File: src/rtl/morse_pkg.sv
// Shared constants, slot helpers and FSM state type for the Morse keyer.
package morse_pkg;

  localparam int unsigned SYM_W      = 3;
  localparam int unsigned SLOT_N     = 8;
  localparam int unsigned WORD_W     = SYM_W * SLOT_N;
  localparam int unsigned SLOT_IDX_W = $clog2(SLOT_N);
  localparam int unsigned UNIT_W     = 3;
  localparam int unsigned LAST_BIT   = 2;

  localparam logic [SLOT_IDX_W-1:0] LAST_SLOT = SLOT_IDX_W'(SLOT_N - 1);

  localparam logic [1:0] CODE_DOT   = 2'b10;
  localparam logic [1:0] CODE_DASH  = 2'b11;
  localparam logic [1:0] CODE_EMPTY = 2'b00;

  localparam logic [UNIT_W-1:0] UNITS_DOT        = UNIT_W'(1);
  localparam logic [UNIT_W-1:0] UNITS_DASH       = UNIT_W'(3);
  localparam logic [UNIT_W-1:0] UNITS_IGAP       = UNIT_W'(1);
  localparam logic [UNIT_W-1:0] UNITS_CGAP       = UNIT_W'(3);
  localparam logic [UNIT_W-1:0] UNITS_WGAP_EXTRA = UNIT_W'(4);

  typedef enum logic [2:0] {
    ST_IDLE = 3'd0,
    ST_MARK = 3'd1,
    ST_IGAP = 3'd2,
    ST_SKIP = 3'd3,
    ST_WGAP = 3'd4,
    ST_CGAP = 3'd5
  } state_e;

  function automatic logic [1:0] slot_code(input logic [SYM_W-1:0] s);
    return s[1:0];
  endfunction

  function automatic logic slot_last(input logic [SYM_W-1:0] s);
    return s[LAST_BIT];
  endfunction

endpackage

File: src/rtl/morse_unit_timer.sv
// Prescaler plus unit down-counter; done flags the final cycle of a loaded interval.
module morse_unit_timer
  import morse_pkg::*;
#(
  parameter int unsigned UNIT_CYCLES = 16
) (
  input  logic              clk,
  input  logic              rst_n,
  input  logic              load,
  input  logic [UNIT_W-1:0] units,
  output logic              done
);

  localparam int unsigned PRESC_W = (UNIT_CYCLES > 1) ? $clog2(UNIT_CYCLES) : 1;
  localparam logic [PRESC_W-1:0] PRESC_MAX = PRESC_W'(UNIT_CYCLES - 1);

  logic [PRESC_W-1:0] r_presc;
  logic [UNIT_W-1:0]  r_units;
  logic               w_wrap;

  assign w_wrap = (r_presc == PRESC_MAX);
  assign done   = w_wrap && (r_units == UNIT_W'(1));

  // Counters stall once the unit count has drained to zero.
  always_ff @(posedge clk) begin
    if (!rst_n) begin
      r_presc <= '0;
      r_units <= '0;
    end else if (load) begin
      r_presc <= '0;
      r_units <= units;
    end else if (r_units != '0) begin
      if (w_wrap) begin
        r_presc <= '0;
        r_units <= r_units - UNIT_W'(1);
      end else begin
        r_presc <= r_presc + PRESC_W'(1);
      end
    end
  end

endmodule

File: src/rtl/morse_keyer.sv
// Serialises one packed Morse word per handshake into an on/off key.
// Optional sidetone output enabled by MORSE_KEYER_SIDETONE_EN.
module morse_keyer
  import morse_pkg::*;
#(
  parameter int unsigned UNIT_CYCLES = 16
`ifdef MORSE_KEYER_SIDETONE_EN
  , parameter int unsigned TONE_HALF = 8
`endif
) (
  input  logic              clk,
  input  logic              rst_n,
  input  logic [WORD_W-1:0] morse_in,
  input  logic              in_valid,
  output logic              in_ready,
  output logic              key_out,
  output logic              busy,
`ifdef MORSE_KEYER_SIDETONE_EN
  output logic              tone_out,
`endif
  output logic              sym_err
);

  state_e                r_state;
  state_e                w_next_state;
  state_e                w_dec_state;
  logic [WORD_W-1:0]     r_shift;
  logic [WORD_W-1:0]     w_word;
  logic [SLOT_IDX_W-1:0] r_slot_idx;
  logic [SLOT_IDX_W-1:0] w_idx;
  logic [SYM_W-1:0]      w_slot;
  logic [1:0]            w_code;
  logic                  w_slot_last;
  logic                  w_fresh;
  logic                  r_marked;
  logic                  w_marked;
  logic                  r_last;
  logic                  r_key;
  logic                  r_ready;
  logic                  r_busy;
  logic                  r_err;
  logic                  w_decode;
  logic                  w_illegal;
  logic                  w_is_mark;
  logic                  w_load;
  logic                  w_done;
  logic [UNIT_W-1:0]     w_units;
  logic [UNIT_W-1:0]     w_dec_units;

  assign in_ready = r_ready;
  assign busy     = r_busy;
  assign key_out  = r_key;
  assign sym_err  = r_err;

  // In IDLE the decoder looks straight at the offered word (decode on acceptance).
  assign w_fresh     = (r_state == ST_IDLE);
  assign w_word      = w_fresh ? morse_in : r_shift;
  assign w_idx       = w_fresh ? '0 : r_slot_idx;
  assign w_marked    = w_fresh ? 1'b0 : r_marked;
  assign w_slot      = w_word[WORD_W-1 -: SYM_W];
  assign w_code      = slot_code(w_slot);
  assign w_slot_last = slot_last(w_slot);

  morse_unit_timer #(
    .UNIT_CYCLES (UNIT_CYCLES)
  ) u_timer (
    .clk   (clk),
    .rst_n (rst_n),
    .load  (w_load),
    .units (w_units),
    .done  (w_done)
  );

  // Slot decoder: anything not explicitly legal falls through to an error CGAP.
  always_comb begin
    w_dec_state = ST_CGAP;
    w_dec_units = UNITS_CGAP;
    w_illegal   = 1'b1;
    w_is_mark   = 1'b0;
    if (!((w_idx == LAST_SLOT) && !w_slot_last)) begin
      case (w_code)
        CODE_DOT: begin
          w_dec_state = ST_MARK;
          w_dec_units = UNITS_DOT;
          w_illegal   = 1'b0;
          w_is_mark   = 1'b1;
        end
        CODE_DASH: begin
          w_dec_state = ST_MARK;
          w_dec_units = UNITS_DASH;
          w_illegal   = 1'b0;
          w_is_mark   = 1'b1;
        end
        CODE_EMPTY: begin
          if (!w_marked) begin
            w_illegal = 1'b0;
            if (w_slot_last) begin
              w_dec_state = ST_WGAP;
              w_dec_units = UNITS_WGAP_EXTRA;
            end else begin
              w_dec_state = ST_SKIP;
              w_dec_units = '0;
            end
          end
        end
        default: ;
      endcase
    end
  end

  always_comb begin
    w_next_state = r_state;
    w_load       = 1'b0;
    w_units      = '0;
    w_decode     = 1'b0;
    case (r_state)
      ST_IDLE: w_decode = in_valid;
      ST_MARK: begin
        if (w_done) begin
          w_load = 1'b1;
          if (r_last) begin
            w_next_state = ST_CGAP;
            w_units      = UNITS_CGAP;
          end else begin
            w_next_state = ST_IGAP;
            w_units      = UNITS_IGAP;
          end
        end
      end
      ST_IGAP: w_decode = w_done;
      ST_SKIP: w_decode = 1'b1;
      ST_WGAP: begin
        if (w_done) begin
          w_next_state = ST_CGAP;
          w_units      = UNITS_CGAP;
          w_load       = 1'b1;
        end
      end
      ST_CGAP: begin
        if (w_done) begin
          w_next_state = ST_IDLE;
          w_load       = 1'b1;
        end
      end
      default: w_next_state = ST_IDLE;
    endcase
    if (w_decode) begin
      w_next_state = w_dec_state;
      w_units      = w_dec_units;
      w_load       = 1'b1;
    end
  end

  always_ff @(posedge clk) begin
    if (!rst_n) begin
      r_state <= ST_IDLE;
    end else begin
      r_state <= w_next_state;
    end
  end

  // Outputs are registered from the next state so they line up with the state register.
  always_ff @(posedge clk) begin
    if (!rst_n) begin
      r_shift    <= '0;
      r_slot_idx <= '0;
      r_marked   <= 1'b0;
      r_last     <= 1'b0;
      r_key      <= 1'b0;
      r_ready    <= 1'b1;
      r_busy     <= 1'b0;
      r_err      <= 1'b0;
    end else begin
      r_key   <= (w_next_state == ST_MARK);
      r_ready <= (w_next_state == ST_IDLE);
      r_busy  <= (w_next_state != ST_IDLE);
      r_err   <= w_decode && w_illegal;
      if (w_decode) begin
        r_shift    <= {w_word[WORD_W-SYM_W-1:0], {SYM_W{1'b0}}};
        r_slot_idx <= w_idx + SLOT_IDX_W'(1);
        r_marked   <= w_marked | w_is_mark;
        r_last     <= w_slot_last;
      end
    end
  end

`ifdef MORSE_KEYER_SIDETONE_EN
  localparam int unsigned TONE_W = (TONE_HALF > 1) ? $clog2(TONE_HALF) : 1;
  localparam logic [TONE_W-1:0] TONE_MAX = TONE_W'(TONE_HALF - 1);

  logic [TONE_W-1:0] r_tone_cnt;
  logic              r_tone;

  assign tone_out = r_tone;

  // Tone runs only while staying in MARK, so every mark entry restarts low.
  always_ff @(posedge clk) begin
    if (!rst_n) begin
      r_tone_cnt <= '0;
      r_tone     <= 1'b0;
    end else if ((r_state == ST_MARK) && (w_next_state == ST_MARK)) begin
      if (r_tone_cnt == TONE_MAX) begin
        r_tone_cnt <= '0;
        r_tone     <= ~r_tone;
      end else begin
        r_tone_cnt <= r_tone_cnt + TONE_W'(1);
      end
    end else begin
      r_tone_cnt <= '0;
      r_tone     <= 1'b0;
    end
  end
`endif

endmodule

File: config.mk
export PLATFORM = asap7
export DESIGN_NAME = morse_keyer
export DESIGN_NICKNAME = d
export VERILOG_FILES = /design/src/rtl/morse_pkg.sv /design/src/rtl/morse_unit_timer.sv /design/src/rtl/morse_keyer.sv
export SDC_FILE = /design/constraint.sdc
export NUM_CORES = 1
export LEC_CHECK = 0
export BUFFER_PORTS_ARGS = -buffer_cell BUFx4_ASAP7_75t_R
export CAP_MARGIN = 20
export CORE_ASPECT_RATIO = 1.4
export CORE_MARGIN = 1
export CORE_UTILIZATION = 45
export CORNER = TC
export CTS_BUF_LIST = BUFx4_ASAP7_75t_R BUFx8_ASAP7_75t_R
export CTS_CLUSTER_SIZE = 25
export DETAILED_ROUTE_END_ITERATION = 8
export PLACE_DENSITY_LB_ADDON = 0.3
export RECOVER_POWER = 100
export SLEW_MARGIN = 10
export SYNTH_ARGS = -nofsm -noshare
export SYNTH_HDL_FRONTEND = slang
export SYNTH_HIERARCHICAL = 1
export SYNTH_MINIMUM_KEEP_SIZE = 0
export SYNTH_SLANG_ARGS = --single-unit
File: constraint.sdc
# times in ps, capacitances in fF
create_clock -name clk -period 495 [get_ports clk]
set_input_delay 99 -clock clk [delete_from_list [all_inputs] [get_ports clk]]
set_output_delay 99 -clock clk [all_outputs]
set_load 3 [all_outputs]
Word-level counts from Yosys, hierarchy flattened
Cells that the tools add are included.

word-level totals
  register bits after elaboration = 40
  input port bits = 27
  output and inout port bits = 4

cells by class
  $add $sub $neg = 3
  eq/ne operators = 11
  muxes and demuxes = 35
  bitwise operators = 2
  reductions and logical operators = 16

operators with widths
  operator             number
  $mux 3               16
  $mux 24              1
  $pmux 3 s2           2
  $pmux 3 s4           1
  $eq 3x1->1 const B   3
  $eq 3x3->1 const B   3
  $mux 1               8
  $eq 3x2->1 const B   2
  $logic_not 3->1      2
  $mux 2               3
  $reduce_bool 3->1    2
  $reduce_or 3->1      2
  $add 4x1->4 const B  1
  $eq 2x2->1 const B   2
  $eq 4x4->1 const B   1
  $mux 4               1
  $pmux 2 s2           1
  $reduce_bool 2->1    2
  $reduce_or 2->1      2
  $add 3x1->3 const B  1
  $logic_and 1x1->1    3
  $pmux 1 s3           1
  $sub 3x1->3 const B  1
  $logic_not 2->1      1
  other kinds (5)      5

Depth between registers and ports, before layout
Gate-level depths: netlist (run 1).

  depth in word-level cells = 8
  depth in mapped cells = 10
  gate-level depth less buffers = 9

Cells and area by module
The synthesis (run 1) kept the hierarchy.

by module, submodules not included
  module            instances  cells each  area an instance (um^2)
  morse_keyer       1          216         26.069
  morse_unit_timer  1          39          5.161

Worst setup path after synthesis (run 1)
No wires, ideal clock.

  kind = reg2reg
  start point = register u_timer.r_presc[0]
  end point = register u_timer.r_units[1]
  data arrival time = 351.4 ps
  required time = 475.3 ps
  slack = 123.8 ps
  stages on the path, launching flop included = 11
  buffers on the path = 1
  period minus slack after synthesis = 371.2 ps
  cells stage by stage = DFFHQNx1 OR4x1 INVx1 AND4x1 OA21x2 OAI21x1 BUFx2 AOI21x1 AO21x1 OA21x2 OA31x2

between the ends
  elaborated cells between the ends (all ways) = 14

RTL lines
  what                       line                                    source
  from (decl)                morse_unit_timer.sv:17                  logic [PRESC_W-1:0] r_presc;
  from (signal assigned)     morse_unit_timer.sv:37                  r_presc <= r_presc + PRESC_W'(1);
  $eq 4x4->1 *               morse_unit_timer.sv:21                  assign w_wrap = (r_presc == PRESC_MAX);
  $logic_and 1x1->1 *        morse_unit_timer.sv:22                  assign done = w_wrap && (r_units == UNIT_W'(1));
  via w_done                 morse_keyer.sv:46                       logic w_done;
  $mux 2 (on tied branches)  morse_keyer.sv:133, morse_keyer.sv:119
  $pmux 2 s2                 morse_keyer.sv:116                      case (r_state)
  $mux 3 *                   morse_keyer.sv:147                      if (w_decode) begin
  via w_units[1]             morse_keyer.sv:47                       logic [UNIT_W-1:0] w_units;
  $mux 3 *                   morse_unit_timer.sv:29                  end else if (load) begin
  to (signal assigned)       morse_unit_timer.sv:31                  r_units <= units;
  to (signal assigned)       morse_unit_timer.sv:35                  r_units <= r_units - UNIT_W'(1);
  to (decl)                  morse_unit_timer.sv:18                  logic [UNIT_W-1:0] r_units;

The timed path passes the listed nets; every way through them passes the cells marked *.
A chain may end at the register's enable or synchronous reset.

Final worst setup path (run 1)
  start point = register u_timer.r_presc[0]
  end point = register r_slot_idx[0]

between the ends
  word-level cells in the longest chain between the ends = 3

RTL lines
  what                  line                    source
  $eq 4x4->1            morse_unit_timer.sv:21
  $logic_and 1x1->1     morse_unit_timer.sv:22
  via w_done            morse_keyer.sv:46
  $pmux 1 s3            morse_keyer.sv:116
  to (signal assigned)  morse_keyer.sv:180      r_slot_idx <= w_idx + SLOT_IDX_W'(1);
  to (decl)             morse_keyer.sv:29       logic [SLOT_IDX_W-1:0] r_slot_idx;

The timed path passes the listed nets, and every way through them passes these cells.

==> key figures, run 1 <==
Status
  • Status: finished clean

Setup path
  • Worst reg2reg endpoint: r_slot_idx[0]$_SDFFE_PN0P_
  • Reg-to-reg slack, setup: 85 ps
  • Sort of element at the start of the critical path: flop
  • Class of the most critical setup path: flop to flop
  • Crit Path Max Fanout: 18
  • Depth of the most critical reg-to-reg path: 8
  • Delay of the slowest cell on the worst path: 74 ps
  • Number of buffers and inverters on the critical path: 2
  • Slowest library cell on the worst path: DFFHQNx1_ASAP7_75t_R
  • Cell-by-cell listing of the critical path: OR4x1, INVx1, AND4x1, OA21x2, OAI21x1, BUFx2, OR3x1, OA211x2
  • CP arrival: 462 ps
  • Top delay family on crit path: simple AND/OR/NAND/NOR gates
  • Reg2reg start: u_timer/r_presc[0]$_SDFFE_PP0P_
  • Required time at the endpoint of the critical path: 546 ps
  • Kind of end point of the critical path: flop

Hold path
  • Start point of the worst min-delay path: r_slot_idx[1]$_SDFFE_PN0P_
  • Worst-case hold path end point: r_slot_idx[1]$_SDFFE_PN0P_
  • Number of cells on the worst hold path: 2
  • Worst min-delay path class: flop to flop

Yosys
  • Synth Area per Inst: 0.122 um2
  • Largest area contributor in the synthesized netlist: DFFHQNx1_ASAP7_75t_R
  • Seq/Total Area, Yosys: 37.3%
  • Post-Syn Nets: 282
  • Number of instances in the synthesized netlist: 255
  • Distinct cell type count after synthesis: 26
  • Synth Warn #: 33
  • Area fraction of the dominant cell type after synthesis: 37.3%
  • Number of synthesized register bits: 40
  • Netlist Area Pre-Place: 31.2 um2
  • Biggest area contributors in the synthesized netlist: DFFHQNx1_ASAP7_75t_R, OA211x2_ASAP7_75t_R, AO21x1_ASAP7_75t_R, NAND2x1_ASAP7_75t_R, NOR2x1_ASAP7_75t_R

Global routing
  • Overflow left after global routing: 0
  • Wire length of the first global-routing pass: 870 um
  • Overall track demand over capacity in global routing: 6.38%
  • Vias in the first global route: 2147
  • Maximum number of pins on one net before global-route repair: 36

Cells and area
  • Leading cell type in the layout, fill and taps excluded: DFFHQNx1_ASAP7_75t_R
  • Diodes inserted: 0
  • Post-layout net count: 306
  • Share of cells above drive strength 1: 35.4%
  • Most frequent cells in the layout: DFFHQNx1_ASAP7_75t_R, BUFx4_ASAP7_75t_R, AO21x1_ASAP7_75t_R, OA211x2_ASAP7_75t_R, INVx1_ASAP7_75t_R
  • Synth-to-Final Area Change: 15.7%

Timing
  • Post-Route Skew: 3.89 ps
  • Transition time of the tightest slew-check pin: 115 ps
  • Achievable frequency: 2440 MHz
  • RSZ-0062 raised after global routing: no
  • Sum of negative setup slack: 0 ps
  • Min Clock Period, post-route: 410 ps
  • Hold WS: 74.4 ps
  • Share of the cycle needed by the critical path after routing: 82.9%
  • Max-slew violation total from the final report: 0
  • Final count of hold timing violations: 0
  • Setup violators final: 0
  • Relative slew margins: 64.2%

Floorplanning
  • Overall die width: 9.04 um
  • Total core area: 67.7 um2
  • Die Area: 107 um2
  • Standard-cell row count: 36
  • Y dimension of the die: 11.9 um
  • Initial core utilization: 46.1%
  • IO Pins: 31

Power and ir drop
  • Power Density: 15200 mW/mm2
  • Leakage power summed over all cells: 30.3 nW
  • Largest vdd supply drop: 3.56 mV

Clock network
  • Number of hold buffers added after cts: 0
  • Clock input transition at the sequential cells of the worst setup and hold paths: 25 ps
  • Post CTS Setup Buffer Count: 0
  • Clock tree from TritonCTS: built
  • Number of H-tree levels: 2
  • Clock tree root buffer cell: BUFx4_ASAP7_75t_R
  • Total CTS buffers: 5
  • CTS sink cnt: 40
  • Clock insertion delay at the later pin of the skew report: 56 ps
  • Post-CTS resize count: 0
  • Clk buf depth: 2

Route
  • Drt wl/cell: 1.49 um
  • First-pass iteration count of the detailed router: 3
  • DRC Markers: 0
  • Ratio of routed vias to standard cells: 6.35
  • Detail Route Antenna Nets: 0
  • Overall via count from detail_route: 2234
  • Starting DRT DRC Count: 77
  • Total routed wirelength: 526 um

Placement
  • Routability-driven placement congestion ratio: 0.544
  • Total half-perimeter wirelength after legalization and detailed placement: 386 um
  • IO Port Bufs: 30

Run
  • Count of max-cap constraint violations: 0
-- how the worst max path moves through the flow --
stage | from | to | slack [ps] | depth (start not counted)
final | u_timer/r_presc[0]$_SDFFE_PP0P_ | r_slot_idx[0]$_SDFFE_PN0P_ | 85 | 8
after floorplan | u_timer/r_presc[0]$_SDFFE_PP0P_ | u_timer/r_units[1]$_SDFFE_PN0P_ | 124 | 10
after CTS | u_timer/r_presc[0]$_SDFFE_PP0P_ | r_slot_idx[0]$_SDFFE_PN0P_ | 96 | 8
after detailed placement | u_timer/r_presc[0]$_SDFFE_PP0P_ | r_slot_idx[0]$_SDFFE_PN0P_ | 100 | 8
after global placement | u_timer/r_presc[0]$_SDFFE_PP0P_ | r_slot_idx[0]$_SDFFE_PN0P_ | 105 | 8
after global routing | u_timer/r_presc[0]$_SDFFE_PP0P_ | r_slot_idx[0]$_SDFFE_PN0P_ | 74 | 8
-- state kept, by name (all words and copies together) (netlist names) --
register / flops
key_out: 1
r_last: 1
in_ready: 1
r_slot_idx: 3
r_state: 3
u_timer/r_presc: 4
busy: 1
r_shift: 21
sym_err: 1
u_timer/r_units: 3
r_marked: 1
-- power by group --
part | leakage (nW) | total, W | switching (W) | internal (W)
registers | 8.97 | 0.000201 | 0.0000377 | 0.000163
clock network | 0.938 | 0.0000572 | 0.0000311 | 0.0000261
logic | 20.4 | 0.000290 | 0.000148 | 0.000142
-- final cells by class --
cell class                      instances  area [um2]
Clock buffer                            6       0.685
Tap cell                               72        2.10
Inverter                               26        1.14
Timing Repair Buffer                   33        3.30
Fill cell                             375        31.6
Sequential cell                        40        11.7
Multi-Input combinational cell        173        17.1
Clock inverter                          2       0.117
-- per-layer routing --
metal  vias to the layer above  track usage (%)  wire length (um)
M1                         935                -                 -
M2                        1194             13.0               209
M3                          90             13.4               262
M4                          15             2.50                36
M5                           0             2.25                18
M6                           0                0                 0
M7                           -                0                 0
-- cells by family after synthesis --
| family | count (synthesis) | share of synthesized area, % |
|---|---|---|
| xor gates and xnor gates | 2 | 1.03 |
| buffers and inverters | 42 | 7.75 |
| DFF | 40 | 37.3 |
| AOI/OAI and AO/OA | 82 | 28.1 |
| and+or+nand+nor | 89 | 25.8 |
-- worst reg2reg max path, delay by kind of cell, from the launching register on --
family,cells,stage delay (ps)
AO/OA/AOI/OAI,3,108
flip-flops,1,74
AND/OR/NAND/NOR,3,144
buffers and inverters,2,81
-- per-stage QoR --
stage | power (W) | area [um2] | utilization [%] | cells | worst slack, ps
after global placement | 0.000495 | 35.4 | 52.3 | 344 | 105
after floorplan | 0.000472 | 31.2 | - | 255 | 124
after detailed placement | 0.000497 | 35.4 | 52.3 | 344 | 100
after global routing | 0.000569 | 36.1 | 53.4 | 352 | 73.9
final | 0.000548 | 36.1 | 53.4 | 352 | 84.5
after CTS | 0.000551 | 36.2 | 53.4 | 352 | 96.2
-- synthesized netlist by cell type (all sizes together) --
cell,number
DFFHQN,40
AO21,27
OA211,27
INV,26
NAND2,21
NOR2,21
BUF,16
AND2,12
OA21,9
AND3,8
OAI21,8
OR3,8
AND4,7
AO32,6
OR2,6
OR4,4
AOI21,3
XOR2,2
AND5,1
AO22,1
NAND3,1
OA31,1
(Power assumes the default switching activity.)
==> inputs of run 2 (changes only) <==
--- a/config.mk
+++ b/config.mk
@@ -5,6 +5,7 @@
 export SDC_FILE = /design/constraint.sdc
 export NUM_CORES = 1
 export LEC_CHECK = 0
+export ABC_AREA = 1
 export BUFFER_PORTS_ARGS = -buffer_cell BUFx4_ASAP7_75t_R
 export CAP_MARGIN = 20
 export CORE_ASPECT_RATIO = 1.4
==> constraint.sdc (replaced) <==
# times in ps, capacitances in fF
create_clock -name clk -period 335 [get_ports clk]
set_input_delay 67 -clock clk [delete_from_list [all_inputs] [get_ports clk]]
set_output_delay 67 -clock clk [all_outputs]
set_load 3 [all_outputs]
==> run 2 against run 1 <==
Against the previous run: global-route usage up 0.18 points; sequential share of layout area down 4.6 points; utilization is 1.5 points higher; flip-flop and latch count unchanged; clock-buffer cell count unchanged; largest power group unchanged; die area increased by 13%; worst setup slack got worse by 73 ps; clock skew up 0.48 ps; critical path type unchanged.
==> key figures, run 2 <==
Status
  • Status: finished clean

Setup path
  • Critical Path Source: u_timer/r_presc[0]$_SDFFE_PP0P_
  • Top delay family on crit path: simple AND/OR/NAND/NOR gates
  • Sort of element at the start of the critical path: flop
  • Cell-by-cell listing of the critical path: NOR2x2, NAND2x2, INVx2, AND4x2, BUFx2, NAND2x1, INVx1, AO21x1, AO21x1, NAND2x1, OA21x2, AND2x4, NOR2x2
  • Number of buffers and inverters on the critical path: 3 (+1)
  • Delay of the slowest cell on the worst path: 64 ps (-9 ps)
  • Depth of the most critical reg-to-reg path: 13 (+5)
  • Slowest library cell on the worst path: DFFHQNx1_ASAP7_75t_R
  • Reg-to-reg slack, setup: 11 ps (-73 ps)
  • Kind of end point of the critical path: flop
  • Reg2reg start: u_timer/r_presc[0]$_SDFFE_PP0P_
  • CP arrival: 368 ps (-94 ps)
  • Worst reg2reg endpoint: u_timer/r_units[0]$_SDFFE_PN0P_
  • Class of the most critical setup path: flop to flop
  • Required time at the endpoint of the critical path: 379 ps (-167 ps)
  • Crit Path Max Fanout: 4 (-14)

Timing
  • Setup violators final: 0 (unchanged)
  • Share of the cycle needed by the critical path after routing: 96.7% (+14 points)
  • Max-slew violation total from the final report: 0 (unchanged)
  • Hold WS: 40.1 ps (-34.3 ps)
  • Post-Route Skew: 4.37 ps (+0.483 ps)
  • Achievable frequency: 3090 MHz (+27%)
  • RSZ-0062 raised after global routing: no
  • Transition time of the tightest slew-check pin: 157 ps (+42.1 ps)
  • Final count of hold timing violations: 0 (unchanged)
  • Relative slew margins: 51.0% (-13 points)
  • Min Clock Period, post-route: 324 ps (-86.6 ps)

Route
  • Detail Route Antenna Nets: 0 (unchanged)
  • Starting DRT DRC Count: 33 (-57%)
  • DRC Markers: 0 (unchanged)
  • Total routed wirelength: 600 um (+14%)
  • Drt wl/cell: 1.46 um (-2.1%)
  • Ratio of routed vias to standard cells: 5.83 (-8.1%)
  • Overall via count from detail_route: 2391 (+7.0%)
  • First-pass iteration count of the detailed router: 2 (-1)

Placement
  • Total half-perimeter wirelength after legalization and detailed placement: 479 um (+24%)
  • Cell area after placement: 41.3 um2 (+17%)
  • IO Port Bufs: 30 (unchanged)
  • Number of placed instances, taps included: 401 (+17%)
  • Routability-driven placement congestion ratio: 0.578 (+6.2%)

Power and ir drop
  • Net Sw Frac: 47.7% (+8.1 points)
  • Internal power summed over all cells: 0.000559 W (+69%)
  • Net switching power: 0.000510 W (+130%)
  • Power Density: 25300 mW/mm2 (+67%)
  • Reg power frac: 27.7% (-9.0 points)
  • Leakage power summed over all cells: 34.0 nW (+12%)
  • Clock power share: 8.3% (-2.1 points)
  • Largest vdd supply drop: 6.42 mV (+80%)
  • Portion of total power attributed to combinational logic: 64.0% (+11 points)

Floorplanning
  • Initial core utilization: 46.9% (+0.77 points)
  • Y dimension of the die: 12.6 um (+6.3%)
  • Total core area: 77.0 um2 (+14%)
  • IO Pins: 31 (unchanged)
  • Die Area: 121 um2 (+13%)
  • Standard-cell row count: 38 (+5.6%)
  • Overall die width: 9.57 um (+5.9%)

Clock network
  • Post-CTS resize count: 0 (unchanged)
  • Clock insertion delay at the later pin of the skew report: 58 ps (about the same)
  • Clk buf depth: 2 (unchanged)
  • Clock input transition at the sequential cells of the worst setup and hold paths: 23 ps (-2 ps)
  • Number of hold buffers added after cts: 0 (unchanged)
  • CTS sink cnt: 40 (unchanged)
  • Total CTS buffers: 5 (unchanged)
  • Number of H-tree levels: 2 (unchanged)
  • Clock tree from TritonCTS: built
  • Post CTS Setup Buffer Count: 0 (unchanged)
  • Clock tree root buffer cell: BUFx4_ASAP7_75t_R

Yosys
  • Number of instances in the synthesized netlist: 297 (+16%)
  • Most used standard cell by instance count after synthesis: NAND2x1_ASAP7_75t_R
  • Seq/Total Area, Yosys: 32.3% (-5.1 points)
  • Area fraction of the dominant cell type after synthesis: 32.3% (-5.1 points)
  • Synth Area per Inst: 0.122 um2 (-0.71%)
  • Largest area contributor in the synthesized netlist: DFFHQNx1_ASAP7_75t_R
  • Post-Syn Nets: 324 (+15%)
  • Netlist Area Pre-Place: 36.1 um2 (+16%)
  • Number of synthesized register bits: 40 (unchanged)
  • Synth Warn #: 33 (unchanged)
  • Distinct cell type count after synthesis: 29 (+12%)
  • Most used flip-flop cell after synthesis: DFFHQNx1_ASAP7_75t_R
  • Share of flip-flops with an asynchronous set or reset: 0% (unchanged)
  • Commonest cells post-synth: NAND2x1_ASAP7_75t_R, DFFHQNx1_ASAP7_75t_R, AOI21x1_ASAP7_75t_R
  • Biggest area contributors in the synthesized netlist: DFFHQNx1_ASAP7_75t_R, AOI21x1_ASAP7_75t_R, NAND2x1_ASAP7_75t_R, AO21x1_ASAP7_75t_R, OA21x2_ASAP7_75t_R

Cells and area
  • Count of placed standard cells in the final layout, fillers left out: 410 (+16%)
  • Leading cell type in the layout, fill and taps excluded: NAND2x1_ASAP7_75t_R
  • Share of cells above drive strength 1: 31.4% (-3.9 points)
  • Diodes inserted: 0 (unchanged)
  • Most frequent cells in the layout: NAND2x1_ASAP7_75t_R, DFFHQNx1_ASAP7_75t_R, AOI21x1_ASAP7_75t_R
  • Number of flip-flops under the largest register name: 21 (unchanged)
  • Largest registers: r_shift (21), u_timer/r_presc (4)
  • Design Area, Final: 42.2 um2 (+17%)
  • Most flop-heavy register: r_shift
  • Synth-to-Final Area Change: 17.0%
  • Post-layout net count: 360 (+18%)

Hold path
  • Worst-case hold path end point: in_ready$_SDFF_PN1_
  • Worst min-delay path class: primary input to flop
  • Number of cells on the worst hold path: 2 (unchanged)
  • Start point of the worst min-delay path: rst_n

Global routing
  • Overall track demand over capacity in global routing: 6.56% (+0.18 points)
  • Vias in the first global route: 2526 (+18%)
  • Wire length of the first global-routing pass: 1.03 mm (+18%)
  • Overflow left after global routing: 0 (unchanged)
  • Maximum number of pins on one net before global-route repair: 31 (-14%)

Run
  • Count of max-cap constraint violations: 0 (unchanged)
[run 2: cell types whose count changed in the layout (fill, tap and decap cells not counted), moves of 5 or more]
| cell | before | now |
|---|---|---|
| BUFx3_ASAP7_75t_R | 1 | 13 |
| NOR2x2_ASAP7_75t_R | 0 | 6 |
| AO32x1_ASAP7_75t_R | 6 | 1 |
| AOI21x1_ASAP7_75t_R | 3 | 37 |
| OA21x2_ASAP7_75t_R | 9 | 22 |
| AND4x1_ASAP7_75t_R | 7 | 0 |
| NOR2x1_ASAP7_75t_R | 21 | 13 |
| NAND2x1_ASAP7_75t_R | 21 | 43 |
| OA211x2_ASAP7_75t_R | 27 | 0 |
| AND2x2_ASAP7_75t_R | 12 | 7 |
| INVx1_ASAP7_75t_R | 26 | 34 |
| OAI21x1_ASAP7_75t_R | 8 | 17 |
[run 2: worst register-to-register path, stage by stage, from the launching register on]
cell	delay, ps
DFFHQNx1_ASAP7_75t_R	64
NOR2x2_ASAP7_75t_R	23
NAND2x2_ASAP7_75t_R	14
INVx2_ASAP7_75t_R	13
AND4x2_ASAP7_75t_R	36
BUFx2_ASAP7_75t_R	27
NAND2x1_ASAP7_75t_R	16
INVx1_ASAP7_75t_R	20
AO21x1_ASAP7_75t_R	23
AO21x1_ASAP7_75t_R	17
NAND2x1_ASAP7_75t_R	9
OA21x2_ASAP7_75t_R	19
AND2x4_ASAP7_75t_R	21
NOR2x2_ASAP7_75t_R	9
[run 2: power by group through the flow]
stage | sequential, W | clock, W | combinational (W)
CTS | 0.000297 | 0.0000908 | 0.000687
global placement | 0.000304 | 0 | 0.000681
global route | 0.000300 | 0.0000947 | 0.000719
finish | 0.000296 | 0.0000890 | 0.000683
floorplan | 0.000301 | 0 | 0.000632
detailed placement | 0.000304 | 0 | 0.000686
[run 2: cells by family after synthesis]
kind of cell           share of synthesized area, %
AOI/OAI and AO/OA                              31.8
and+or+nand+nor                                26.4
buffers and inverters                          9.49
DFF                                            32.3
[run 2: routing by layer]
| metal | global-route usage, % | routed length [um] |
|---|---|---|
| M7 | 0 | 0 |
| M6 | 0 | 0 |
| M5 | 2.33 | 21 |
| M4 | 2.15 | 34 |
| M3 | 15.4 | 340 |
| M2 | 11.5 | 204 |
[run 2: worst max path at each step]
stage,to,slack [ps],depth (start not counted)
CTS,u_timer/r_units[2]$_SDFFE_PN0P_,13,12
global route,u_timer/r_units[2]$_SDFFE_PN0P_,2,12
global placement,u_timer/r_units[2]$_SDFFE_PN0P_,15,12
floorplan,u_timer/r_units[2]$_SDFFE_PN0P_,-22,12
detailed placement,u_timer/r_units[2]$_SDFFE_PN0P_,11,12
finish,u_timer/r_units[0]$_SDFFE_PN0P_,11,13
[run 2: metrics by stage]
step	TNS (ps)	util [%]	total power, W	worst slack (ps)
3_3_place_gp	0	53.7	0.000985	15.3
5_1_grt	0	54.8	0.00111	2.24
4_1_cts	0	54.8	0.00107	12.7
6_report	0	54.8	0.00107	11.1
2_1_floorplan	-82.4	-	0.000933	-22.3
3_5_place_dp	0	53.7	0.000990	10.8
[run 2: final cells by class]
type | count | area [um2]
clock inverter | 2 | 0.175
tap | 76 | 2.22
sequential | 40 | 11.7
timing repair buffer | 45 | 4.42
multi-input combinational | 201 | 21.1
clock buffer | 6 | 0.685
inverter | 40 | 1.97
fill | 417 | 34.8
==> inputs of run 3 (changes only) <==
--- a/config.mk
+++ b/config.mk
@@ -15,7 +15,7 @@
 export CTS_BUF_LIST = BUFx4_ASAP7_75t_R BUFx8_ASAP7_75t_R
 export CTS_CLUSTER_SIZE = 25
 export DETAILED_ROUTE_END_ITERATION = 8
-export PLACE_DENSITY_LB_ADDON = 0.3
+export PLACE_DENSITY = 0.8
 export RECOVER_POWER = 100
 export SLEW_MARGIN = 10
 export SYNTH_ARGS = -nofsm -noshare
==> run 3 against run 2 <==
Against the previous run: fmax shrank 0.50%; via count shrank 1.1%; clock skew grew 0.25 ps; cell area shrank 0.83%; non-clock buffer count shrank 1; worst hold slack lost 3.4 ps; sequential share of layout area grew 0.27 points; highest routed layer unchanged.
==> key figures, run 3 (same netlist as run 2, synthesis figures left out) <==
Status
  • Status: finished clean

Setup path
  • Delay of the slowest cell on the worst path: 67 ps (+3 ps)
  • Number of buffers and inverters on the critical path: 3 (unchanged)
  • Cell-by-cell listing of the critical path: NOR2x2, NAND2x2, INVx2, AND4x2, AOI21x1, AOI21x1, BUFx2, BUFx3, AO21x1, AOI21x1
  • Kind of end point of the critical path: flop
  • Class of the most critical setup path: flop to flop
  • Top delay family on crit path: compound AO/OA/AOI/OAI gates
  • Slowest library cell on the worst path: DFFHQNx1_ASAP7_75t_R
  • Critical Path Source: u_timer/r_presc[1]$_SDFFE_PP0P_
  • Critical Path Stages: 10 (-3)
  • Depth of the most critical reg-to-reg path: 10 (-3)
  • Required time at the endpoint of the critical path: 379 ps (about the same)
  • Cell repeated most along the worst path: AOI21x1_ASAP7_75t_R
  • Reg2reg start: u_timer/r_presc[1]$_SDFFE_PP0P_
  • Sort of element at the start of the critical path: flop
  • Crit Path Max Fanout: 20 (+16)
  • CP arrival: 370 ps (+2 ps)

Cells and area
  • Synth-to-Final Area Change: 16.0%
  • Filler cell count: 396 (-5.0%)
  • Count of placed standard cells in the final layout, fillers left out: 409 (-0.24%)
  • Share of cells above drive strength 1: 31.2% (-0.21 points)
  • Largest registers: r_shift (21), u_timer/r_presc (4)
  • Fraction of the core area covered by cells at the end of the flow: 54.4% (-0.45 points)
  • Number of flip-flops under the largest register name: 21 (unchanged)
  • Design Area, Final: 41.9 um2 (-0.83%)
  • Most frequent cells in the layout: NAND2x1_ASAP7_75t_R, DFFHQNx1_ASAP7_75t_R, AOI21x1_ASAP7_75t_R
  • Most flop-heavy register: r_shift
  • Post-layout net count: 359 (-0.28%)
  • Leading cell type in the layout, fill and taps excluded: NAND2x1_ASAP7_75t_R
  • Diodes inserted: 0 (unchanged)

Route
  • Overall via count from detail_route: 2365 (-1.1%)
  • Total routed wirelength: 564 um (-6.0%)
  • DRC Markers: 0 (unchanged)
  • Detail Route Antenna Nets: 0 (unchanged)
  • First-pass iteration count of the detailed router: 2 (unchanged)
  • Routed M2 length: 201 um (-1.5%)
  • Starting DRT DRC Count: 48 (+45%)
  • Ratio of routed vias to standard cells: 5.78 (-0.85%)
  • M4 wire length: 39 um (+15%)
  • Drt wl/cell: 1.38 um (-5.8%)
  • M3 wire len: 307 um (-9.7%)

Clock network
  • Clock insertion delay at the later pin of the skew report: 58 ps (about the same)
  • Clock tree from TritonCTS: built
  • Number of H-tree levels: 2 (unchanged)
  • CTS sink cnt: 40 (unchanged)
  • Total CTS buffers: 5 (unchanged)
  • Clock tree root buffer cell: BUFx4_ASAP7_75t_R
  • Clk buf depth: 2 (unchanged)
  • Clock input transition at the sequential cells of the worst setup and hold paths: 27 ps (+3 ps)

Timing
  • Relative slew margins: 51.0% (about the same)
  • Achievable frequency: 3070 MHz (-0.50%)
  • Final count of hold timing violations: 0 (unchanged)
  • Setup violators final: 0 (unchanged)
  • Transition time of the tightest slew-check pin: 157 ps (+0.0191 ps)
  • Min Clock Period, post-route: 326 ps (+1.63 ps)
  • Post-Route Skew: 4.62 ps (+0.250 ps)
  • Hold WS: 36.7 ps (-3.43 ps)
  • Smallest setup slack after layout: 9.50 ps (-1.63 ps)
  • Share of the cycle needed by the critical path after routing: 97.2% (+0.49 points)
  • Max-slew violation total from the final report: 0 (unchanged)
  • RSZ-0062 raised after global routing: no

Placement
  • Number of placed instances, taps included: 398 (-0.75%)
  • Pre-CTS setup slack: 7.38 ps (-3.46 ps)
  • IO Port Bufs: 30 (unchanged)
  • Cell area after placement: 41.0 um2 (-0.78%)
  • Routability-driven placement congestion ratio: 0.543 (-6.0%)
  • Total half-perimeter wirelength after legalization and detailed placement: 445 um (-7.1%)

Hold path
  • Number of cells on the worst hold path: 2 (unchanged)
  • Start point of the worst min-delay path: rst_n
  • Worst min-delay path class: primary input to flop

Floorplanning
  • Total core area: 77.0 um2 (unchanged)
  • IO Pins: 31 (unchanged)
  • Die Area: 121 um2 (unchanged)
  • Y dimension of the die: 12.6 um (unchanged)
  • Initial core utilization: 46.9% (unchanged)
  • Standard-cell row count: 38 (unchanged)
  • Overall die width: 9.57 um (unchanged)

Global routing
  • Maximum number of pins on one net before global-route repair: 40 (+29%)
  • Vias in the first global route: 2354 (-6.8%)
  • Wire length of the first global-routing pass: 979 um (-4.9%)
  • Overall track demand over capacity in global routing: 6.11% (-0.45 points)
  • Overflow left after global routing: 0 (unchanged)

Power and ir drop
  • Largest vdd supply drop: 5.64 mV (-12%)
  • Leakage power summed over all cells: 33.4 nW (-1.8%)
  • Power Density: 25000 mW/mm2 (-1.2%)

Run
  • Count of max-cap constraint violations: 0 (unchanged)
-- run 3: layout make-up --
| class | instances | area [um2] | share of cell area, % |
|---|---|---|---|
| Clock buffer | 5 | 0.510 | 1.22 |
| Inverter | 40 | 1.95 | 4.66 |
| Timing Repair Buffer | 44 | 4.26 | 10.2 |
| Multi-Input combinational cell | 201 | 21.0 | 50.2 |
| Clock inverter | 3 | 0.219 | 0.522 |
| Tap cell | 76 | 2.22 | 5.29 |
| Sequential cell | 40 | 11.7 | 27.9 |
-- run 3: report_power, final --
part / internal (W) / switching [W] / leakage, nW
Combinational: 0.000259 / 0.000411 / 23.5
Clock: 0.0000308 / 0.0000495 / 0.827
Sequential: 0.000254 / 0.0000417 / 9.10
-- run 3: layer usage --
layer / track usage (%) / share of wire [%] / vias to the layer above
M1: - / - / 1035
M3: 12.9 / 54 / 80
M6: 0 / 0 / 0
M5: 2.02 / 2.7 / 0
M7: 0 / 0 / -
M4: 2.33 / 6.9 / 20
M2: 12.4 / 36 / 1230
-- run 3: final timing paths --
| check | end | slack (ps) |
|---|---|---|
| worst min-delay path | in_ready$_SDFF_PN1_ | 37 |
| worst max register to register | r_slot_idx[0]$_SDFFE_PN0P_ | 9 |
| worst max-delay path | r_slot_idx[0]$_SDFFE_PN0P_ | 9 |
| worst min register to register | u_timer/r_presc[3]$_SDFFE_PP0P_ | 55 |
-- run 3: timing repair --
action | in CTS | in global routing
hold buffers | 0 | 0
resized for setup | 0 | 1
setup endpoints to repair | 0 | 4
setup buffers | 0 | 3
-- run 3: metrics by stage --
stage / total power, W / TNS [ps]
after floorplan: 0.000933 / -82.4
after global placement: 0.000973 / 0
after detailed placement: 0.000979 / 0
after CTS: 0.00105 / 0
final: 0.00105 / 0
after global routing: 0.00109 / 0
